## src/rtl/sb_crc_rx_ctrl.sv

```systemverilog
// Purpose     : USB4 sideband receive sequencer; frames 10-bit symbols, hunts DLE/STX..DLE/ETX,
//               unstuffs DLE and replays covered bytes bit-serially into an external CRC-16 engine.
// Latency     : every output reacts the cycle after the symbol-completing clock edge;
//               STX replay is delayed one more cycle behind its crc_init pulse.
// Backpressure: none; rx_valid gaps hold all state, and a byte replay (8 cycles)
//               always finishes before the next 10-bit symbol can complete.
//
// Ports:
//   clk, reset          : clock, asynchronous active-low reset
//   rx_valid, rx_bit    : one serial sideband bit per valid cycle
//   crc_init            : one-cycle pulse, engine preloads 16'hFFFF
//   crc_en, crc_bit     : engine shifts crc_bit while crc_en is high
//   crc_residue         : engine register, sampled only while crc_en is low
//   pkt_done            : one-cycle pulse at transaction end, qualified by pkt_ok / crc_err
//   frame_err           : one-cycle pulse on any framing/protocol abort
//   byte_cnt            : unstuffed data bytes of the last good-framed packet
//   err_cnt (optional)  : present only when SB_CRC_ERR_CNT_EN is defined; saturating count of
//                         crc_err completions plus frame_err pulses, cleared only by reset
module sb_crc_rx_ctrl #(
    parameter logic [7:0] DLE_SYM   = 8'hFE,
    parameter logic [7:0] STX_SYM   = 8'h05,
    parameter logic [7:0] ETX_SYM   = 8'h40,
    parameter int         MAX_BYTES = 64
) (
    input  logic        clk,
    input  logic        reset,
    input  logic        rx_valid,
    input  logic        rx_bit,
    output logic        crc_init,
    output logic        crc_en,
    output logic        crc_bit,
    input  logic [15:0] crc_residue,
    output logic        pkt_done,
    output logic        pkt_ok,
    output logic        crc_err,
    output logic        frame_err,
    output logic [6:0]  byte_cnt
`ifdef SB_CRC_ERR_CNT_EN
    ,
    output logic [7:0]  err_cnt
`endif
);

    typedef enum logic [2:0] {
        ST_IDLE,
        ST_WAIT_STX,
        ST_DATA,
        ST_ESC,
        ST_CHECK
    } state_t;

    localparam logic [6:0] MAX_PUSH = 7'(MAX_BYTES);
    // Replay counter: 9 = crc_init slot ahead of the STX replay, 8..1 = bit being shifted out.
    localparam logic [3:0] REP_PRE  = 4'd9;
    localparam logic [3:0] REP_LEN  = 4'd8;
    localparam logic [3:0] LAST_BIT = 4'd9;

    // Symbol framer
    logic [3:0] bit_cnt_q, bit_cnt_d;
    logic [7:0] shift_q,   shift_d;

    // Transaction FSM and two-byte delay line (hold0 older, hold1 newer)
    state_t     state_q,    state_d;
    logic [7:0] hold0_q,    hold0_d;
    logic [7:0] hold1_q,    hold1_d;
    logic [1:0] held_q,     held_d;
    logic [6:0] push_cnt_q, push_cnt_d;
    logic [6:0] data_cnt_q, data_cnt_d;
    logic [6:0] byte_cnt_q, byte_cnt_d;

    // Replay shifter and registered pulses
    logic [7:0] rep_sr_q,   rep_sr_d;
    logic [3:0] rep_cnt_q,  rep_cnt_d;
    logic       crc_init_q, crc_init_d;
    logic       frame_err_q, frame_err_d;

    logic       sym_bad;
    logic       sym_ok;
    logic       start_pkt;
    logic       do_push;
    logic [7:0] push_byte;
    logic       crc_match;

    // Framing decode of the current bit: bad start bit, bad stop bit, or a good completed symbol.
    always_comb begin
        sym_bad = 1'b0;
        sym_ok  = 1'b0;
        if (rx_valid) begin
            if (bit_cnt_q == 4'd0) begin
                sym_bad = rx_bit;
            end else if (bit_cnt_q == LAST_BIT) begin
                sym_bad = ~rx_bit;
                sym_ok  = rx_bit;
            end
        end
    end

    always_comb begin
        state_d     = state_q;
        bit_cnt_d   = bit_cnt_q;
        shift_d     = shift_q;
        hold0_d     = hold0_q;
        hold1_d     = hold1_q;
        held_d      = held_q;
        push_cnt_d  = push_cnt_q;
        data_cnt_d  = data_cnt_q;
        byte_cnt_d  = byte_cnt_q;
        rep_sr_d    = rep_sr_q;
        rep_cnt_d   = rep_cnt_q;
        crc_init_d  = 1'b0;
        frame_err_d = 1'b0;
        start_pkt   = 1'b0;
        do_push     = 1'b0;
        push_byte   = shift_q;

        // Replay shifter runs free; the pre slot (9) only burns the crc_init cycle.
        if (rep_cnt_q != 4'd0) begin
            rep_cnt_d = rep_cnt_q - 4'd1;
            if (rep_cnt_q <= REP_LEN) begin
                rep_sr_d = {1'b0, rep_sr_q[7:1]};
            end
        end

        // Framer: bit counter resyncs to 0 on a bad start bit and after every stop bit.
        if (rx_valid) begin
            if (bit_cnt_q == LAST_BIT || sym_bad) begin
                bit_cnt_d = 4'd0;
            end else begin
                bit_cnt_d = bit_cnt_q + 4'd1;
            end
            if (bit_cnt_q >= 4'd1 && bit_cnt_q <= 4'd8) begin
                shift_d = {rx_bit, shift_q[7:1]};
            end
        end

        // CHECK only exists for the single pkt_done cycle.
        if (state_q == ST_CHECK) begin
            state_d = ST_IDLE;
        end

        if (sym_bad) begin
            frame_err_d = 1'b1;
            state_d     = ST_IDLE;
        end else if (sym_ok) begin
            case (state_q)
                ST_IDLE: begin
                    if (shift_q == DLE_SYM) begin
                        state_d = ST_WAIT_STX;
                    end
                end
                ST_WAIT_STX: begin
                    if (shift_q == STX_SYM) begin
                        start_pkt = 1'b1;
                    end else begin
                        state_d = ST_IDLE;
                    end
                end
                ST_DATA: begin
                    if (shift_q == DLE_SYM) begin
                        state_d = ST_ESC;
                    end else begin
                        do_push = 1'b1;
                    end
                end
                ST_ESC: begin
                    if (shift_q == DLE_SYM) begin
                        do_push   = 1'b1;
                        push_byte = DLE_SYM;
                        state_d   = ST_DATA;
                    end else if (shift_q == ETX_SYM) begin
                        // The two held bytes are the CRC field; anything less is malformed.
                        if (held_q == 2'd2) begin
                            state_d    = ST_CHECK;
                            byte_cnt_d = data_cnt_q;
                        end else begin
                            frame_err_d = 1'b1;
                            state_d     = ST_IDLE;
                        end
                    end else if (shift_q == STX_SYM) begin
                        // Nested STX abandons the current packet and starts a fresh one.
                        frame_err_d = 1'b1;
                        start_pkt   = 1'b1;
                    end else begin
                        frame_err_d = 1'b1;
                        state_d     = ST_IDLE;
                    end
                end
                ST_CHECK: begin
                    state_d = ST_IDLE;
                end
                default: begin
                    state_d = ST_IDLE;
                end
            endcase
        end

        if (start_pkt) begin
            crc_init_d = 1'b1;
            rep_sr_d   = STX_SYM;
            rep_cnt_d  = REP_PRE;
            held_d     = 2'd0;
            push_cnt_d = 7'd0;
            data_cnt_d = 7'd0;
            state_d    = ST_DATA;
        end

        // Delay line: the newest two bytes may be the CRC, so only older bytes get replayed.
        if (do_push) begin
            if (push_cnt_q == MAX_PUSH) begin
                frame_err_d = 1'b1;
                state_d     = ST_IDLE;
            end else begin
                push_cnt_d = push_cnt_q + 7'd1;
                if (held_q == 2'd2) begin
                    rep_sr_d   = hold0_q;
                    rep_cnt_d  = REP_LEN;
                    data_cnt_d = data_cnt_q + 7'd1;
                    hold0_d    = hold1_q;
                    hold1_d    = push_byte;
                end else if (held_q == 2'd1) begin
                    hold1_d = push_byte;
                    held_d  = 2'd2;
                end else begin
                    hold0_d = push_byte;
                    held_d  = 2'd1;
                end
            end
        end
    end

    always_ff @(posedge clk or negedge reset) begin
        if (!reset) begin
            state_q     <= ST_IDLE;
            bit_cnt_q   <= 4'd0;
            shift_q     <= 8'd0;
            hold0_q     <= 8'd0;
            hold1_q     <= 8'd0;
            held_q      <= 2'd0;
            push_cnt_q  <= 7'd0;
            data_cnt_q  <= 7'd0;
            byte_cnt_q  <= 7'd0;
            rep_sr_q    <= 8'd0;
            rep_cnt_q   <= 4'd0;
            crc_init_q  <= 1'b0;
            frame_err_q <= 1'b0;
        end else begin
            state_q     <= state_d;
            bit_cnt_q   <= bit_cnt_d;
            shift_q     <= shift_d;
            hold0_q     <= hold0_d;
            hold1_q     <= hold1_d;
            held_q      <= held_d;
            push_cnt_q  <= push_cnt_d;
            data_cnt_q  <= data_cnt_d;
            byte_cnt_q  <= byte_cnt_d;
            rep_sr_q    <= rep_sr_d;
            rep_cnt_q   <= rep_cnt_d;
            crc_init_q  <= crc_init_d;
            frame_err_q <= frame_err_d;
        end
    end

    // Received CRC is transmitted high byte first, so the older held byte is the MSB half.
    assign crc_match = (crc_residue == {hold0_q, hold1_q});

    assign crc_init  = crc_init_q;
    assign crc_en    = (rep_cnt_q != 4'd0) && (rep_cnt_q <= REP_LEN);
    assign crc_bit   = crc_en & rep_sr_q[0];
    assign pkt_done  = (state_q == ST_CHECK);
    assign pkt_ok    = pkt_done & crc_match;
    assign crc_err   = pkt_done & ~crc_match;
    assign frame_err = frame_err_q;
    assign byte_cnt  = byte_cnt_q;

`ifdef SB_CRC_ERR_CNT_EN
    logic [7:0] err_cnt_q, err_cnt_d;

    // frame_err and pkt_done never coincide, so one increment per cycle is enough.
    always_comb begin
        err_cnt_d = err_cnt_q;
        if ((frame_err_q || crc_err) && (err_cnt_q != 8'hFF)) begin
            err_cnt_d = err_cnt_q + 8'd1;
        end
    end

    always_ff @(posedge clk or negedge reset) begin
        if (!reset) begin
            err_cnt_q <= 8'd0;
        end else begin
            err_cnt_q <= err_cnt_d;
        end
    end

    assign err_cnt = err_cnt_q;
`endif

endmodule

```

## config.mk

```make
export PLATFORM = ihp-sg13g2
export DESIGN_NAME = sb_crc_rx_ctrl
export DESIGN_NICKNAME = d
export VERILOG_FILES = /design/src/rtl/sb_crc_rx_ctrl.sv
export SDC_FILE = /design/constraint.sdc
export NUM_CORES = 1
export LEC_CHECK = 0
export ABC_AREA = 1
export CORE_MARGIN = 22
export CORE_UTILIZATION = 40
export CTS_BUF_LIST = sg13g2_buf_8
export DETAILED_ROUTE_END_ITERATION = 8
export DONT_BUFFER_PORTS = 1
export PLACE_DENSITY = 0.61
export REMOVE_ABC_BUFFERS = 1
export SETUP_SLACK_MARGIN = 0.02
export SLEW_MARGIN = 20
export SYNTH_ARGS = -nofsm -noshare
export SYNTH_HDL_FRONTEND = slang
export SYNTH_SLANG_ARGS = --single-unit
```

## constraint.sdc

```tcl
create_clock -name clk -period 1.5 [get_ports clk]
set_input_delay 0.075 -clock clk [delete_from_list [all_inputs] [get_ports clk]]
set_output_delay 0.075 -clock clk [all_outputs]
set_load 0.005 [all_outputs]
```

## ihp-sg13g2_excerpts/config.mk

```make
# Excerpt of ihp-sg13g2/config.mk
# A value set with ?= is a default, which the design's own settings replace.
export DONT_USE_CELLS += \
sg13g2_lgcp_1 \
sg13g2_sighold \
sg13g2_slgcp_1 \
sg13g2_dfrbp_2
export IO_PLACER_V ?= Metal2
export IO_PLACER_H ?= Metal3
export CORE_MARGIN ?= 17.5
export PLACE_DENSITY ?= 0.65
export MIN_ROUTING_LAYER    ?= Metal2
export MAX_ROUTING_LAYER    ?= Metal5
```

## ihp-sg13g2_excerpts/tech.lef

```lef
# Excerpt of ihp-sg13g2/lef/sg13g2_tech.lef
LAYER Metal2
  TYPE ROUTING ;
  DIRECTION VERTICAL ;
  PITCH 0.48 ;
  WIDTH 0.20 ;
END Metal2
LAYER Metal3
  TYPE ROUTING ;
  DIRECTION HORIZONTAL ;
  PITCH 0.42 ;
  WIDTH 0.20 ;
END Metal3
LAYER Metal4
  TYPE ROUTING ;
  DIRECTION VERTICAL ;
  PITCH 0.48 ;
  WIDTH 0.20 ;
END Metal4
LAYER Metal5
  TYPE ROUTING ;
  DIRECTION HORIZONTAL ;
  PITCH 0.42 ;
  WIDTH 0.20 ;
END Metal5
# Excerpt of ihp-sg13g2/lef/sg13g2_stdcell.lef
SITE CoreSite
  CLASS CORE ;
  SIZE 0.48 BY 3.78 ;
END CoreSite
```

## ihp-sg13g2_excerpts/setRC.tcl

```tcl
# Excerpt of ihp-sg13g2/setRC.tcl
# kohm/um and pF/um, for estimates until the routed wires are extracted.
set_layer_rc -layer Metal2 -resistance 2.53519E-03 -capacitance 1.69121E-04
set_layer_rc -layer Metal3 -resistance 1.54329E-03 -capacitance 1.82832E-04
set_layer_rc -layer Metal4 -resistance 6.31424E-04 -capacitance 1.66454E-04
set_layer_rc -layer Metal5 -resistance 6.84051E-04 -capacitance 8.57431E-05
set_wire_rc -signal -resistance 2.07259E-03 -capacitance 1.73072E-04
set_wire_rc -clock -resistance 2.48603E-03 -capacitance 1.44812E-04
```

## ihp-sg13g2_excerpts/cells.lib

```liberty
/* An excerpt, not the whole library; the values are those that the flow read. It holds, for a
   selection of cell families, the type with the most instances after synthesis of run 1. Some cells
   of the worst setup path after synthesis of run 1 are included. Some of that path's arcs have
   their delay table, with only the index points near the path's slews and loads. Further tables are
   examples, with their first few index points only. Everything else is left out. */
/* ihp-sg13g2/lib/sg13g2_stdcell_typ_1p20V_25C.lib */
library (sg13g2_stdcell_typ_1p20V_25C) {
  delay_model : table_lookup;
  capacitive_load_unit (1,pf);
  leakage_power_unit : "1pW";
  time_unit : "1ns";
  voltage_unit : "1V";
  nom_temperature : 25;
  nom_voltage : 1.2;
  operating_conditions (sg13g2_stdcell_typ_1p20V_25C) {
    process : 1;
    temperature : 25;
    voltage : 1.2;
  }
  lu_table_template (TIMING_DELAY_7x7ds1) {
    variable_1 : input_net_transition;
    variable_2 : total_output_net_capacitance;
  }
  power_lut_template (passive_POWER_7x1ds1) {
    variable_1 : input_transition_time;
  }
  cell (sg13g2_dfrbpq_1) {
    area : 48.9888;
    cell_leakage_power : 510.516;
    pin (Q) {
      direction : "output";
      function : "IQ";
      max_capacitance : 0.3;
      timing () {
        related_pin : "CLK";
        timing_sense : non_unate;
        timing_type : rising_edge;
        cell_rise (TIMING_DELAY_7x7ds1) {
          index_1 ("0.0186, 0.0966, 0.174");
          index_2 ("0.001, 0.0234");
          values ( \
            "0.156312, 0.221556", \
            "0.193883, 0.259702", \
            "0.219552, 0.28525" \
          );
        }
      }
    }
    pin (CLK) {
      direction : "input";
      capacitance : 0.00276968;
      internal_power () {
        rise_power (passive_POWER_7x1ds1) {
          index_1 ("0.0186, 0.0966");
          values ( \
            "0.0110468, 0.0106605" \
          );
        }
      }
    }
    pin (D) {
      direction : "input";
      capacitance : 0.00141962;
    }
    pin (RESET_B) {
      direction : "input";
      capacitance : 0.00508666;
    }
    ff (IQ,IQN) {
      clear : "RESET_B'";
      clocked_on : "CLK";
      next_state : "D";
    }
  }
  cell (sg13g2_nand2_1) {
    area : 7.2576;
    cell_leakage_power : 81.2456;
    pin (Y) {
      direction : "output";
      function : "!(A*B)";
      max_capacitance : 0.3;
      timing () {
        related_pin : "A";
        timing_sense : negative_unate;
        timing_type : combinational;
        cell_rise (TIMING_DELAY_7x7ds1) {
          index_1 ("0.0186, 0.0966");
          index_2 ("0.001, 0.0234");
          values ( \
            "0.022718, 0.0868603", \
            "0.0437056, 0.129513" \
          );
        }
      }
    }
    pin (A) {
      direction : "input";
      capacitance : 0.00288593;
    }
    pin (B) {
      direction : "input";
      capacitance : 0.00297812;
    }
  }
  cell (sg13g2_nand2_2) {
    area : 10.8864;
    pin (Y) {
      direction : "output";
      function : "!(A*B)";
      max_capacitance : 0.6;
      timing () {
        related_pin : "A";
        timing_sense : negative_unate;
        timing_type : combinational;
        cell_fall (TIMING_DELAY_7x7ds1) {
          index_1 ("0.0966, 0.174");
          index_2 ("0.001, 0.0468, 0.078");
          values ( \
            "0.0486642, 0.169885, 0.237191", \
            "0.0604594, 0.205843, 0.277278" \
          );
        }
      }
    }
    pin (A) {
      direction : "input";
      capacitance : 0.00559162;
    }
    pin (B) {
      direction : "input";
      capacitance : 0.00571313;
    }
  }
  cell (sg13g2_nand4_1) {
    area : 10.8864;
    pin (Y) {
      direction : "output";
      function : "!(A*B*C*D)";
      max_capacitance : 0.3;
      timing () {
        related_pin : "B";
        timing_sense : negative_unate;
        timing_type : combinational;
        cell_fall (TIMING_DELAY_7x7ds1) {
          index_1 ("0.0186, 0.0966");
          index_2 ("0.001, 0.0234, 0.039");
          values ( \
            "0.0712232, 0.249198, 0.371532", \
            "0.0971045, 0.281225, 0.404159" \
          );
        }
      }
    }
    pin (A) {
      direction : "input";
      capacitance : 0.00287103;
    }
    pin (B) {
      direction : "input";
      capacitance : 0.00301034;
    }
    pin (C) {
      direction : "input";
      capacitance : 0.00302907;
    }
    pin (D) {
      direction : "input";
      capacitance : 0.00299934;
    }
  }
  cell (sg13g2_nor2b_1) {
    area : 9.072;
    pin (Y) {
      direction : "output";
      function : "!(A+!B_N)";
      max_capacitance : 0.3;
      timing () {
        related_pin : "B_N";
        timing_sense : positive_unate;
        timing_type : combinational;
        cell_rise (TIMING_DELAY_7x7ds1) {
          index_1 ("0.0186, 0.0966");
          index_2 ("0.001, 0.0234");
          values ( \
            "0.0718906, 0.203199", \
            "0.105429, 0.236985" \
          );
        }
      }
    }
    pin (A) {
      direction : "input";
      capacitance : 0.00292348;
    }
    pin (B_N) {
      direction : "input";
      capacitance : 0.00226593;
    }
  }
  cell (sg13g2_o21ai_1) {
    area : 9.072;
    cell_leakage_power : 126.64;
    pin (Y) {
      direction : "output";
      function : "!((A1+A2)*B1)";
      max_capacitance : 0.3;
    }
    pin (A1) {
      direction : "input";
      capacitance : 0.00337155;
    }
    pin (A2) {
      direction : "input";
      capacitance : 0.0033406;
    }
    pin (B1) {
      direction : "input";
      capacitance : 0.00320963;
    }
  }
}
```

# Word level (Yosys, flattened, before mapping)
# Index checks and enable logic that the tools add are counted.
totals:
  elab_cells: 123
  reg_bits: 68
op_classes:
  muxes: 71
  eq_ne: 13
  reduce_logical: 11
  bitwise_logic: 8
  n_addsub: 4
  n_lt_le_gt_ge: 3
ops:
  columns: ["op", "count"]
  rows:
  - ["8-bit 2-to-1 mux", 14]
  - ["7-bit 2-to-1 mux", 7]
  - ["3-bit 2-to-1 mux", 12]
  - ["1-bit 2-to-1 mux", 24]
  - ["4-bit 2-to-1 mux", 6]
  - ["16-bit equality test", 1]
  - ["7-bit by 1-bit adder with 7-bit output, second input constant", 2]
  - ["3-bit case mux with 4 select lines", 1]
  - ["2-bit 2-to-1 mux", 5]
  - ["8-bit by 3-bit equality test with 1-bit output, second input constant", 1]
  - ["8-bit by 7-bit equality test with 1-bit output, second input constant", 1]
  - ["8-bit equality test, second input constant", 1]
  - ["4-bit <= comparator, second input constant", 2]
  - ["7-bit equality test, second input constant", 1]
  - ["3-bit by 2-bit equality test with 1-bit output, second input constant", 2]
  - ["3-bit AND reduction", 2]
  - ["6-bit AND reduction", 1]
  - ["1-bit inverter", 5]
  - ["4-bit by 1-bit adder with 4-bit output, second input constant", 1]
  - ["4-bit equality test, second input constant", 1]
  - ["4-bit by 1-bit greater-or-equal comparator with 1-bit output, second input constant", 1]
  - ["4-bit logical NOT", 1]
  - ["1-bit case mux with 2 select lines", 2]
  - ["4-bit nonzero test", 1]
  - ["12 further kinds", 15]

# Logic depth before layout (Yosys ltp)
# Gate-level depths: netlist of run 1.
depth:
  word_depth: 11
  depth_mapped: 14

# Worst setup path before layout of run 1
# Ideal clock, no wire load.
synth_path:
  kind: "register to register"
  from: "register bit_cnt_q[0]"
  to: "register data_cnt_q[4]"
  setup_time_ns: 0.121
  required_ns: 1.379
  path_buffers: 0
  arrival_ns: 1.061
  path_slack_ns: 0.318
  stages_incl_launch_ff: 9
  path_cell_list: "dfrbpq_1 > nand2_1 > nand2b_2 > nor3_2 > nand4_1 > nor3_2 > nand2_2 > nand2_1 > nor2b_1"
synth_via:
  elab_chain_len: 10
  word_cells_on_any_way: 16
  cone_classes: "eq/ne (1); mux (14); reduce/logical (1)"
synth_lines:
  columns: ["item", "line", "rtl"]
  rows:
  - ["start: declaration", "59", "logic [3:0] bit_cnt_q, bit_cnt_d;"]
  - ["start signal: assignment", "248", "bit_cnt_q <= bit_cnt_d;"]
  - ["4-bit equality test", "91", "end else if (bit_cnt_q == LAST_BIT) begin"]
  - ["1-bit 2-to-1 mux", "91", null]
  - ["1-bit 2-to-1 mux", "89", "if (bit_cnt_q == 4'd0) begin"]
  - ["1-bit 2-to-1 mux", "88", "if (rx_valid) begin"]
  - ["1-bit 2-to-1 mux", "144", "end else if (sym_ok) begin"]
  - ["1-bit 2-to-1 mux", "141", "if (sym_bad) begin"]
  - ["7-bit 2-to-1 mux", "197", "if (start_pkt) begin"]
  - ["7-bit 2-to-1 mux", "214", "if (held_q == 2'd2) begin"]
  - ["7-bit 2-to-1 mux", "209", "if (push_cnt_q == MAX_PUSH) begin"]
  - ["7-bit 2-to-1 mux (*)", "208", "if (do_push) begin"]
  - ["via data_cnt_d[4]", "68", "logic [6:0] data_cnt_q, data_cnt_d;"]
  - ["end signal: assignment", "254", "data_cnt_q <= data_cnt_d;"]
  - ["end: declaration", "68", null]
# The timed path passes the listed nets; every way through them passes the cells marked *.
# A chain may end at the register's enable or synchronous reset.

# Worst setup path in the final report of run 1
# Same ends and word-level chain as after synthesis.

# The excerpt's cells in the synthesized netlist of run 1
synth_cell_usage:
  columns: ["cell_type", "count", "area_um2"]
  rows:
  - ["nand2_1", 73, 529.8]
  - ["dfrbpq_1", 68, 3331.2]
  - ["o21ai_1", 49, 444.5]
  - ["nand4_1", 8, 87.1]
  - ["nor2b_1", 6, 54.4]
  - ["nand2_2", 2, 21.8]
  - ["types not in the excerpt (25)", 190, 1672.7]
  - ["all cells", 396, 6141.6]

# Worst setup path after synthesis of run 1, arc by arc
# Ideal clock, no wire load.
synth_launch:
  kind: "register to register"
  launch_clock_arrival_ns: 0.0000
synth_arcs:
  columns: ["cell_type", "arc", "edge_in_out", "input_slew_ns", "fanout", "load_cap_pF", "cell_delay_ns", "t_out_ns"]
  rows:
  - ["dfrbpq_1", "CLK->Q", "rise->rise", 0.0000, 5, 0.0151, 0.1882, 0.1882]
  - ["nand2_1", "B->Y", "rise->fall", 0.0711, 1, 0.0022, 0.0569, 0.2452]
  - ["nand2b_2", "A_N->Y", "fall->fall", 0.0349, 3, 0.0111, 0.1151, 0.3603]
  - ["nor3_2", "C->Y", "fall->rise", 0.0575, 3, 0.0088, 0.0938, 0.4541]
  - ["nand4_1", "B->Y", "rise->fall", 0.0963, 6, 0.0201, 0.2538, 0.7079]
  - ["nor3_2", "C->Y", "fall->rise", 0.2513, 4, 0.0145, 0.1673, 0.8752]
  - ["nand2_2", "A->Y", "rise->fall", 0.1561, 2, 0.0057, 0.0720, 0.9472]
  - ["nand2_1", "A->Y", "fall->rise", 0.0526, 1, 0.0023, 0.0361, 0.9833]
  - ["nor2b_1", "B_N->Y", "rise->rise", 0.0269, 1, 0.0014, 0.0778, 1.0612]
synth_path_end:
  arrival_ns: 1.0612
  required_ns: 1.3792
  path_slack_ns: 0.3180

==> flow_summary.yaml, run 1 <==
pwr:
  switching_share: 0.2140
  power_frac_clock: 0.274
  p_comb_frac: 0.145
  seqPwrFrac: 0.582
  p_leak_nw: 533.8
  powerDensity_nw_per_um2: 729.2
  switchingPower_mw: 1.076
  peakVddDrop_mv: 14.82
  p_int_mw: 3.952
yosys:
  synth_ff_type: "dfrbpq_1"
  synth.yosys.seq_area_share: 0.5424
  synth.largest_area_cell: "dfrbpq_1"
  synth_top_area_frac: 0.5424
  synth.yosys.warnings: 1
  yosys.cell_types.count: 31
  syn_area_um2: 6142
  synth_area_per_cell_um2: 15.51
  ys_seq_elements: 68
  ys_top_cells_by_area: "dfrbpq_1, nand2_1, o21ai_1"
  synth_cells: 396
critical_path:
  crit_path_start: "bit_cnt_q[0]"
  reg2reg_from: "bit_cnt_q[0]"
  critPathLaunchType: "register"
  cp_slowest_cell: "dfrbpq_1"
  crit_fanout: 5
  crit_type: "register to register"
  slowest_delay_ps: 210
  path_cells: "nand2_1 -> nand2b_2 -> nor3_2 -> nand4_1 -> buf_4 -> buf_1 -> nor3_2 -> nand2_2 -> nand2_1 -> nor2b_1"
  worst_setup_path_end_kind: "register"
  cp.arrival_ps: 1460
  critPathRequiredTime_ps: 1600
sta:
  tns_ps: 0
  clock.fmax_mhz: 733.7
  fin_crit_ps: 1363
  period_share: 0.9086
  finalClockSkew_ps: 5.254
  drv_fanout: 1
  finalSetupViolCount: 0
  slew_violations: 0
  max_slew.worst_pin.slew_ps: 284.7
  rsz0062_at_grt: "false"
  timing.final.hold_violations: 0
  relSlewSlack: 0.8864
  worst_slack_ps: 137.1
drt:
  route.vias.total: 2689
  avgRoutedWirePerCell_um: 23.83
  drt_wl_total_mm: 10.87
  drtAntennaViolNets: 0
  vias_per_cell: 5.897
  drt_iter0_markers: 143
  drc: 0
  firstDrtPassIters: 4
floorplan:
  die_x_um: 167.9
  num_rows: 32
  core_um2: 14920
  pin_count: 34
  num_tap_cells: 0
  initial_core_util: 0.4116
  dieArea_um2: 28190
  die_y_um: 167.9
clock_tree:
  clk_pin_slew_worst_paths_ps: 30
  clock_sinks: 68
  clockBufferDepth: 2
  cts_made_buffers: 17
  cts_tree: "built"
  clk_latency_ps: 230
  clockRootBuffer: "buf_8"
  htree_levels: 4
placement:
  io_buffers: 0
  gp_congestion: 0.4834
  dp_cells: 408
  dp_hpwl_mm: 7.635
  post-place-ws_ps: 77.98
finish:
  fin_nets: 466
  n_fill_cell: 886
  diodes: 0
  syn_to_final_growth_pct: 12.29
  instances_no_fill: 456
  final_layout_size_suffix_gt1_frac: 0.08772
  fin_util: 0.4622
global_route:
  grt_pass1_vias: 2686
  grt_use_total: 0.05404
  grt-ovfl-total: 0
  antenna_found_initial: 0
  grt_max_degree: 28
  grt_pass1_wl_mm: 16.95
flow_run:
  drv_cap: 0
worst_hold_path:
  hold_class: "input pin to register"
  worstHoldStart: "rx_valid"
status:
  violations: "fanout limit"
  status: "finished with violations"
## worst max-delay path, delay by kind of cell, from the launching register on
kind | cells | cell delay [ps]
flops | 1 | 210
simple gates | 8 | 830
buf+inv | 2 | 190
## cell usage in the layout (no fill, tap or decap), types with 3 or more instances in the layout
master,netlist,routed
nand2b_1,5,5
nor2_2,4,5
o21ai_1,49,49
buf_1,5,29
nand2_1,73,72
a22oi_1,4,4
xor2_1,8,8
nand4_1,8,8
nor4_1,6,6
buf_2,3,4
nor2b_1,6,6
nand2_2,2,3
inv_1,48,60
nor2_1,35,34
xnor2_1,9,9
a21oi_1,19,19
buf_8,1,17
and2_1,3,3
dlygate4sd3_1,0,7
nand3_1,11,11
dfrbpq_1,68,68
inv_2,3,3
nor3_1,12,11
nor3_2,4,5
## through the flow
| stage | power [mW] | area (µm²) | hold slack, ps |
|---|---|---|---|
| after floorplan | 3.448 | 6040 | 172.0 |
| after global placement | 3.608 | 6205 | 203.8 |
| after detailed placement | 3.629 | 6205 | 202.1 |
| after CTS | 5.057 | 6786 | 11.55 |
| after global routing | 5.252 | 6897 | 6.792 |
| final | 5.029 | 6897 | 20.24 |
## per-layer routing
metal	GRT usage	routed length [µm]
Metal5	0	0
Metal2	0.1398	5906
Metal4	0	350
Metal3	0.08299	4610
## cells in the mapped netlist, drive strengths merged, types with 3 or more instances
library cell	instances
nor4	6
nand2	75
nor2b	6
a22oi	4
and2	3
xnor2	9
a21oi	19
nand4	8
buf	10
nand3	11
o21ai	49
nor2	39
inv	52
nor3	16
dfrbpq	68
nand2b	6
xor2	8
## sequential cells by signal, summed over array words and instances (netlist names), 7 cells and up
signal,flops
shift_q,8
hold1_q,8
data_cnt_q,7
push_cnt_q,7
byte_cnt,7
hold0_q,8
rep_sr_q,8
## path summary, 6_finish.rpt
kind                       slack, ps  cells past startpoint       endpoint
setup / recovery                 140                     10  data_cnt_q[4]
hold / removal                    20                      2     shift_q[7]
setup reg to reg                 140                     10  data_cnt_q[4]
hold reg to reg                  280                      2  data_cnt_q[6]
max in group asynchronous        560                      3    rep_sr_q[4]
min in group asynchronous        430                      1     hold1_q[3]
## layout make-up
cell class                 instances  area (µm²)  area share
clock buffer                      17       401.0     0.05814
inverter                          52       293.9     0.04262
timing repair buffer              41       375.6     0.05446
clock inverter                    12       65.32    0.009471
multi-input combinational        266        2429      0.3523
sequential                        68        3331      0.4830
## power groups by stage
stage / registers [mW] / clock network (mW) / logic, mW
6_report: 2.92 / 1.38 / 0.727
5_1_grt: 2.94 / 1.48 / 0.832
4_1_cts: 2.92 / 1.41 / 0.727
3_5_place_dp: 2.95 / 0 / 0.681
3_3_place_gp: 2.93 / 0 / 0.673
2_1_floorplan: 2.92 / 0 / 0.530
## cell families after synthesis
| group | count (synthesis) | synth area share |
|---|---|---|
| AND/OR/NAND/NOR | 176 | 0.2425 |
| AO/OA/AOI/OAI | 72 | 0.1075 |
| flip-flops | 68 | 0.5424 |
| buffers and inverters | 62 | 0.06440 |
| XOR/XNOR | 17 | 0.04018 |
| multiplexers | 1 | 0.002954 |
## what timing repair did
| action | in CTS | in global routing |
|---|---|---|
| resized for setup | 0 | 4 |
| endpoints found under the setup margin | 0 | 22 |
| endpoints found under the hold margin | 14 | 0 |
| setup buffers | 0 | 3 |
| hold buffers | 7 | 0 |
Power figures use the tool's default switching activity.
==> inputs of run 2 (changes only) <==
CORE_MARGIN = 24   (was 22)
SETUP_SLACK_MARGIN = 0.5   (was 0.02)
==> run 2 against run 1 <==
- the run ends with hold timing, fanout limit unresolved
- combinational power up 46%
- via count up 21%
- hold slack worse by 56 ps
- sequential share of layout area down 7.5 points
- register-to-register slack worse by 40 ps
- critical path depth up 1
- maximum frequency down 2.8%
- highest routed layer unchanged
==> flow_summary.yaml, run 2 (synthesized netlist as in run 1, its figures left out) <==
global_route:
  grt_max_degree: 60
  grt-ovfl-total: 0
  grt_use_total: 0.05811
  grt_pass1_wl_mm: 19.17
  grt_pass1_vias: 3054
  antenna_found_initial: 0
sta:
  rsz0062_at_grt: "true"
  finalClockSkew_ps: 9.034
  drv_fanout: 2
  finalSetupViolCount: 0
  clock.fmax_mhz: 713.5
  tns_ps: 0
  relSlewSlack: 0.8340
  hold_ws_ps: -35.42
  fin_crit_ps: 1402
  max_slew.worst_pin.slew_ps: 416.3
  slew_violations: 0
  period_share: 0.9344
  timing.final.hold_violations: 44
drt:
  drt_wl_total_mm: 13.32
  drt_iter0_markers: 196
  drtAntennaViolNets: 0
  drc: 0
  vias_per_cell: 5.989
  avgRoutedWirePerCell_um: 24.54
  route.vias.total: 3252
  firstDrtPassIters: 4
clock_tree:
  htree_levels: 4
  clock_sinks: 68
  cts_made_buffers: 17
  clockBufferDepth: 2
  clockRootBuffer: "buf_8"
  cts_tree: "built"
  clk_latency_ps: 230
  clk_pin_slew_worst_paths_ps: 30
critical_path:
  reg2reg_from: "state_q[2]"
  worst_setup_path_end_kind: "register"
  critPathRequiredTime_ps: 1610
  crit_type: "register to register"
  cp.arrival_ps: 1520
  cp_top_family: "simple AND/OR/NAND/NOR gates"
  r2r_slack_ps: 100
  cp_slowest_cell: "dfrbpq_1"
  r2r_end: "data_cnt_q[3]"
  timing.critical_path.buf_inv: 3
  path_cells: "nor2_1 -> nand2_2 -> nand2_2 -> nand4_1 -> buf_2 -> buf_1 -> nor3_2 -> nand2_2 -> buf_1 -> nand2_1 -> nor2_1"
  reg2reg_depth: 11
  timing.critical_path.mode_cell: "nand2_2"
  slowest_delay_ps: 210
  crit_fanout: 4
  critPathLaunchType: "register"
status:
  violations: "hold timing, fanout limit"
  status: "finished with violations"
finish:
  multi_input_area_um2: 2752
  fin_util: 0.5520
  final_layout_size_suffix_gt1_frac: 0.3297
  diodes: 0
  fin_nets: 553
  n_fill_cell: 782
  instances_no_fill: 543
  layout_common_cells: "buf_1, inv_1, o21ai_1"
  seq_area_um2: 3377
  fin_area_um2: 8268
  syn_to_final_growth_pct: 34.62
  final_common_cell: "buf_1"
floorplan:
  pin_count: 34
  die_x_um: 171.9
  num_rows: 32
  initial_core_util: 0.4100
  die_y_um: 171.9
  dieArea_um2: 29550
  num_tap_cells: 0
  core_um2: 14980
placement:
  placed_area_um2: 6222
  gp_congestion: 0.4461
  io_buffers: 0
  dp_hpwl_mm: 7.545
  dp_cells: 408
flow_run:
  drv_cap: 0
pwr:
  switchingPower_mw: 1.215
  p_comb_frac: 0.197
  finalPower_mw: 5.386
  switching_share: 0.2256
  seqPwrFrac: 0.547
  p_int_mw: 4.170
  p_leak_nw: 483.1
  peakVddDrop_mv: 10.90
  power_frac_clock: 0.257
  powerDensity_nw_per_um2: 651.4
worst_hold_path:
  hold_class: "input pin to async pin"
==> run 2: cell types whose count changed in the layout (fill, tap and decap cells not counted), moves of 10 or more <==
cell / before / now
buf_1: 29 / 84
nand2_1: 72 / 45
nand2_2: 3 / 30
dfrbpq_1: 68 / 43
dfrbpq_2: 0 / 25
buf_2: 4 / 23
nor2_1: 34 / 20
nor2_2: 5 / 19
inv_1: 60 / 49
a21oi_1: 19 / 9
a21oi_2: 0 / 10
buf_8: 17 / 27
==> run 2: layout make-up <==
class,instances,area share
Multi-Input combinational cell,266,0.3329
Inverter,52,0.03972
Clock inverter,12,0.007900
Timing Repair Buffer,128,0.1626
Clock buffer,17,0.04850
Sequential cell,68,0.4084
==> run 2: what timing repair did <==
action / 4_1_cts / 5_1_grt
resized for setup: 97 / 67
pin swaps: 27 / 44
hold endpoints to repair: 13 / 14
gates cloned: 0 / 0
endpoints found under the setup margin: 65 / 70
hold buffers: 3 / 1
setup buffers: 74 / 27
==> run 2: worst max-delay path by stage <==
stage | start | end | slack [ps] | depth (start not counted)
2_1_floorplan | held_q[1] | rep_sr_q[4] | 130 | 7
3_3_place_gp | bit_cnt_q[0] | byte_cnt[0] | 140 | 9
4_1_cts | shift_q[0] | data_cnt_q[4] | 240 | 12
3_5_place_dp | bit_cnt_q[3] | data_cnt_q[4] | 150 | 9
6_report | state_q[2] | data_cnt_q[3] | 100 | 11
5_1_grt | state_q[2] | data_cnt_q[3] | 3 | 11
==> run 2: through the flow <==
stage          setup WS (ps)  hold WS, ps
6_report               98.44       -35.42
5_1_grt                2.865        9.427
4_1_cts                242.9        4.495
3_5_place_dp           145.1        206.9
3_3_place_gp           137.0        203.7
2_1_floorplan          128.3        172.0
==> run 2: power groups by stage <==
stage	clock network, mW	logic (mW)	registers [mW]
2_1_floorplan	0	0.530	2.92
3_3_place_gp	0	0.673	2.93
3_5_place_dp	0	0.676	2.95
4_1_cts	1.40	0.882	2.95
5_1_grt	1.49	1.17	2.96
6_report	1.38	1.06	2.94
==> run 2: worst register-to-register path, stage by stage (launching register included) <==
cell and delay [ps]:
dfrbpq_1 210, nor2_1 210, nand2_2 100, nand2_2 50
nand4_1 150, buf_2 130, buf_1 80, nor3_2 130
nand2_2 80, buf_1 80, nand2_1 40, nor2_1 30
==> run 2: metal layers <==
| layer | part of all wire | global-route usage | up-vias | wire [µm] |
|---|---|---|---|---|
| Metal5 | 0 | 0 | - | 0 |
| Metal1 | - | - | 1630 | - |
| Metal2 | 0.56 | 0.1560 | 1482 | 7409 |
| Metal3 | 0.37 | 0.08220 | 140 | 4958 |
| Metal4 | 0.072 | 0.003240 | 0 | 955 |
==> inputs of run 3 (changes only) <==
BUFFER_PORTS_ARGS = -buffer_cell sg13g2_buf_2   (was not set)
DONT_BUFFER_PORTS = not set   (was 1)
PLACE_DENSITY = 0.64   (was 0.61)
==> run 3 against run 2 <==
- the flow finishes with violations (fanout limit)
- critical path depth is 3 higher
- clock-buffer cell count stayed put
- first-iteration DRC count is 15% lower
- maximum frequency is 4.2% higher
- hold slack better by 110 ps
- cell count is 6.1% higher
- largest cell class unchanged
==> flow_summary.yaml, run 3 (synthesized netlist as in run 1, its figures left out) <==
status:
  status: "finished with violations"
  violations: "fanout limit"
clock_tree:
  clk_latency_ps: 230
  clockBufferDepth: 2
  clock_sinks: 68
  cts_tree: "built"
  cts_made_buffers: 17
  postCtsHoldBufs: 0
  htree_levels: 4
  clockRootBuffer: "buf_8"
  clk_pin_slew_worst_paths_ps: 30
flow_run:
  drv_cap: 0
drt:
  wl_metal4_um: 440
  wl_metal2_mm: 7.354
  route.vias.total: 3253
  wl_metal3_mm: 5.211
  drc: 0
  drtAntennaViolNets: 0
  drt_iter0_markers: 167
  avgRoutedWirePerCell_um: 22.58
  vias_per_cell: 5.648
  drt_wl_total_mm: 13.01
  firstDrtPassIters: 4
global_route:
  grt_use_total: 0.05926
  grt_pass1_vias: 3225
  grt_pass1_wl_mm: 19.81
  antenna_found_initial: 0
  grt_max_degree: 17
  grt-ovfl-total: 0
critical_path:
  r2r_slack_ps: 160
  crit_fanout: 2
  r2r_end: "state_q[1]"
  crit_type: "register to register"
  cp.arrival_ps: 1450
  worst_setup_path_end_kind: "register"
  critPathRequiredTime_ps: 1600
  reg2reg_from: "shift_q[0]"
  critPathLaunchType: "register"
  reg2reg_depth: 14
sta:
  max_slew.worst_pin.slew_ps: 226.2
  drv_fanout: 1
  period_share: 0.8966
  timing.final.hold_violations: 0
  relSlewSlack: 0.9098
  fin_crit_ps: 1345
  finalClockSkew_ps: 5.512
  hold_ws_ps: 70.71
  clock.fmax_mhz: 743.5
  slew_violations: 0
  finalSetupViolCount: 0
  tns_ps: 0
  rsz0062_at_grt: "true"
placement:
  io_buffers: 33
  placed_area_um2: 6588
  gp_congestion: 0.4695
  dp_hpwl_mm: 8.131
floorplan:
  core_um2: 14980
  pin_count: 34
  num_rows: 32
  die_x_um: 171.9
  die_y_um: 171.9
  num_tap_cells: 0
  dieArea_um2: 29550
  initial_core_util: 0.4100
finish:
  final_layout_size_suffix_gt1_frac: 0.3385
  n_fill_cell: 817
  fin_nets: 586
  fin_area_um2: 8459
  layout_common_cells: "buf_1, inv_1, o21ai_1, dfrbpq_1, buf_2"
  final_common_cell: "buf_1"
  diodes: 0
  syn_to_final_growth_pct: 37.73
pwr:
  p_leak_nw: 463.8
  powerDensity_nw_per_um2: 643.2
  peakVddDrop_mv: 12.17
  finalPower_mw: 5.441
worst_hold_path:
  hold_class: "input pin to async pin"
run 3: how the worst max path moves through the flow:
stage                     from          end  slack [ps]  depth (start not counted)
floorplan            held_q[1]  rep_sr_q[4]         130                          7
global placement    shift_q[4]  rep_sr_q[2]         140                          9
detailed placement  shift_q[4]  rep_sr_q[2]         100                          9
CTS                 shift_q[0]   hold1_q[5]         250                         14
global route        shift_q[6]   hold1_q[7]         100                         13
finish              shift_q[0]   state_q[1]         160                         14
run 3: power breakdown:
group | switching (mW) | total [mW] | internal, mW
clock network | 0.529 | 1.38 | 0.847
registers | 0.105 | 2.94 | 2.84
logic | 0.599 | 1.12 | 0.524
run 3: through the flow:
step,utilization,std cells,worst slack (ps)
6_report,0.5647,576,155.1
3_3_place_gp,0.4398,453,139.1
2_1_floorplan,-,386,128.3
3_5_place_dp,0.4398,453,98.41
5_1_grt,0.5647,576,100.2
4_1_cts,0.5399,551,254.7
run 3: per-layer routing:
metal | global-route usage | up-vias | share of wire
Metal1 | - | 1703 | -
Metal2 | 0.1540 | 1463 | 0.57
Metal3 | 0.08937 | 87 | 0.40
Metal4 | 0.001234 | 0 | 0.034
Metal5 | 0 | - | 0
run 3: repair_timing:
item	in CTS	in global routing
setup endpoints to repair	66	66
gates resized for setup	105	45
pin swaps	39	29
setup buffers	69	25
run 3: final cells by class:
class                      count  area (µm²)  share of cell area
clock buffer                  17       401.0             0.04740
timing repair buffer         161        1540              0.1821
multi-input combinational    266        2745              0.3245
clock inverter                12       65.32            0.007722
inverter                      52       341.1             0.04033
sequential                    68        3366              0.3979
run 3: critical path, cell delays in order (launching register included):
cell	delay (ps)
dfrbpq_2	190
inv_4	30
nand2_2	40
nor2_2	70
nand3_1	130
buf_1	100
buf_1	70
buf_1	70
buf_1	70
buf_1	60
buf_1	60
buf_1	70
nand3b_1	50
nand3_1	110
a21oi_1	100
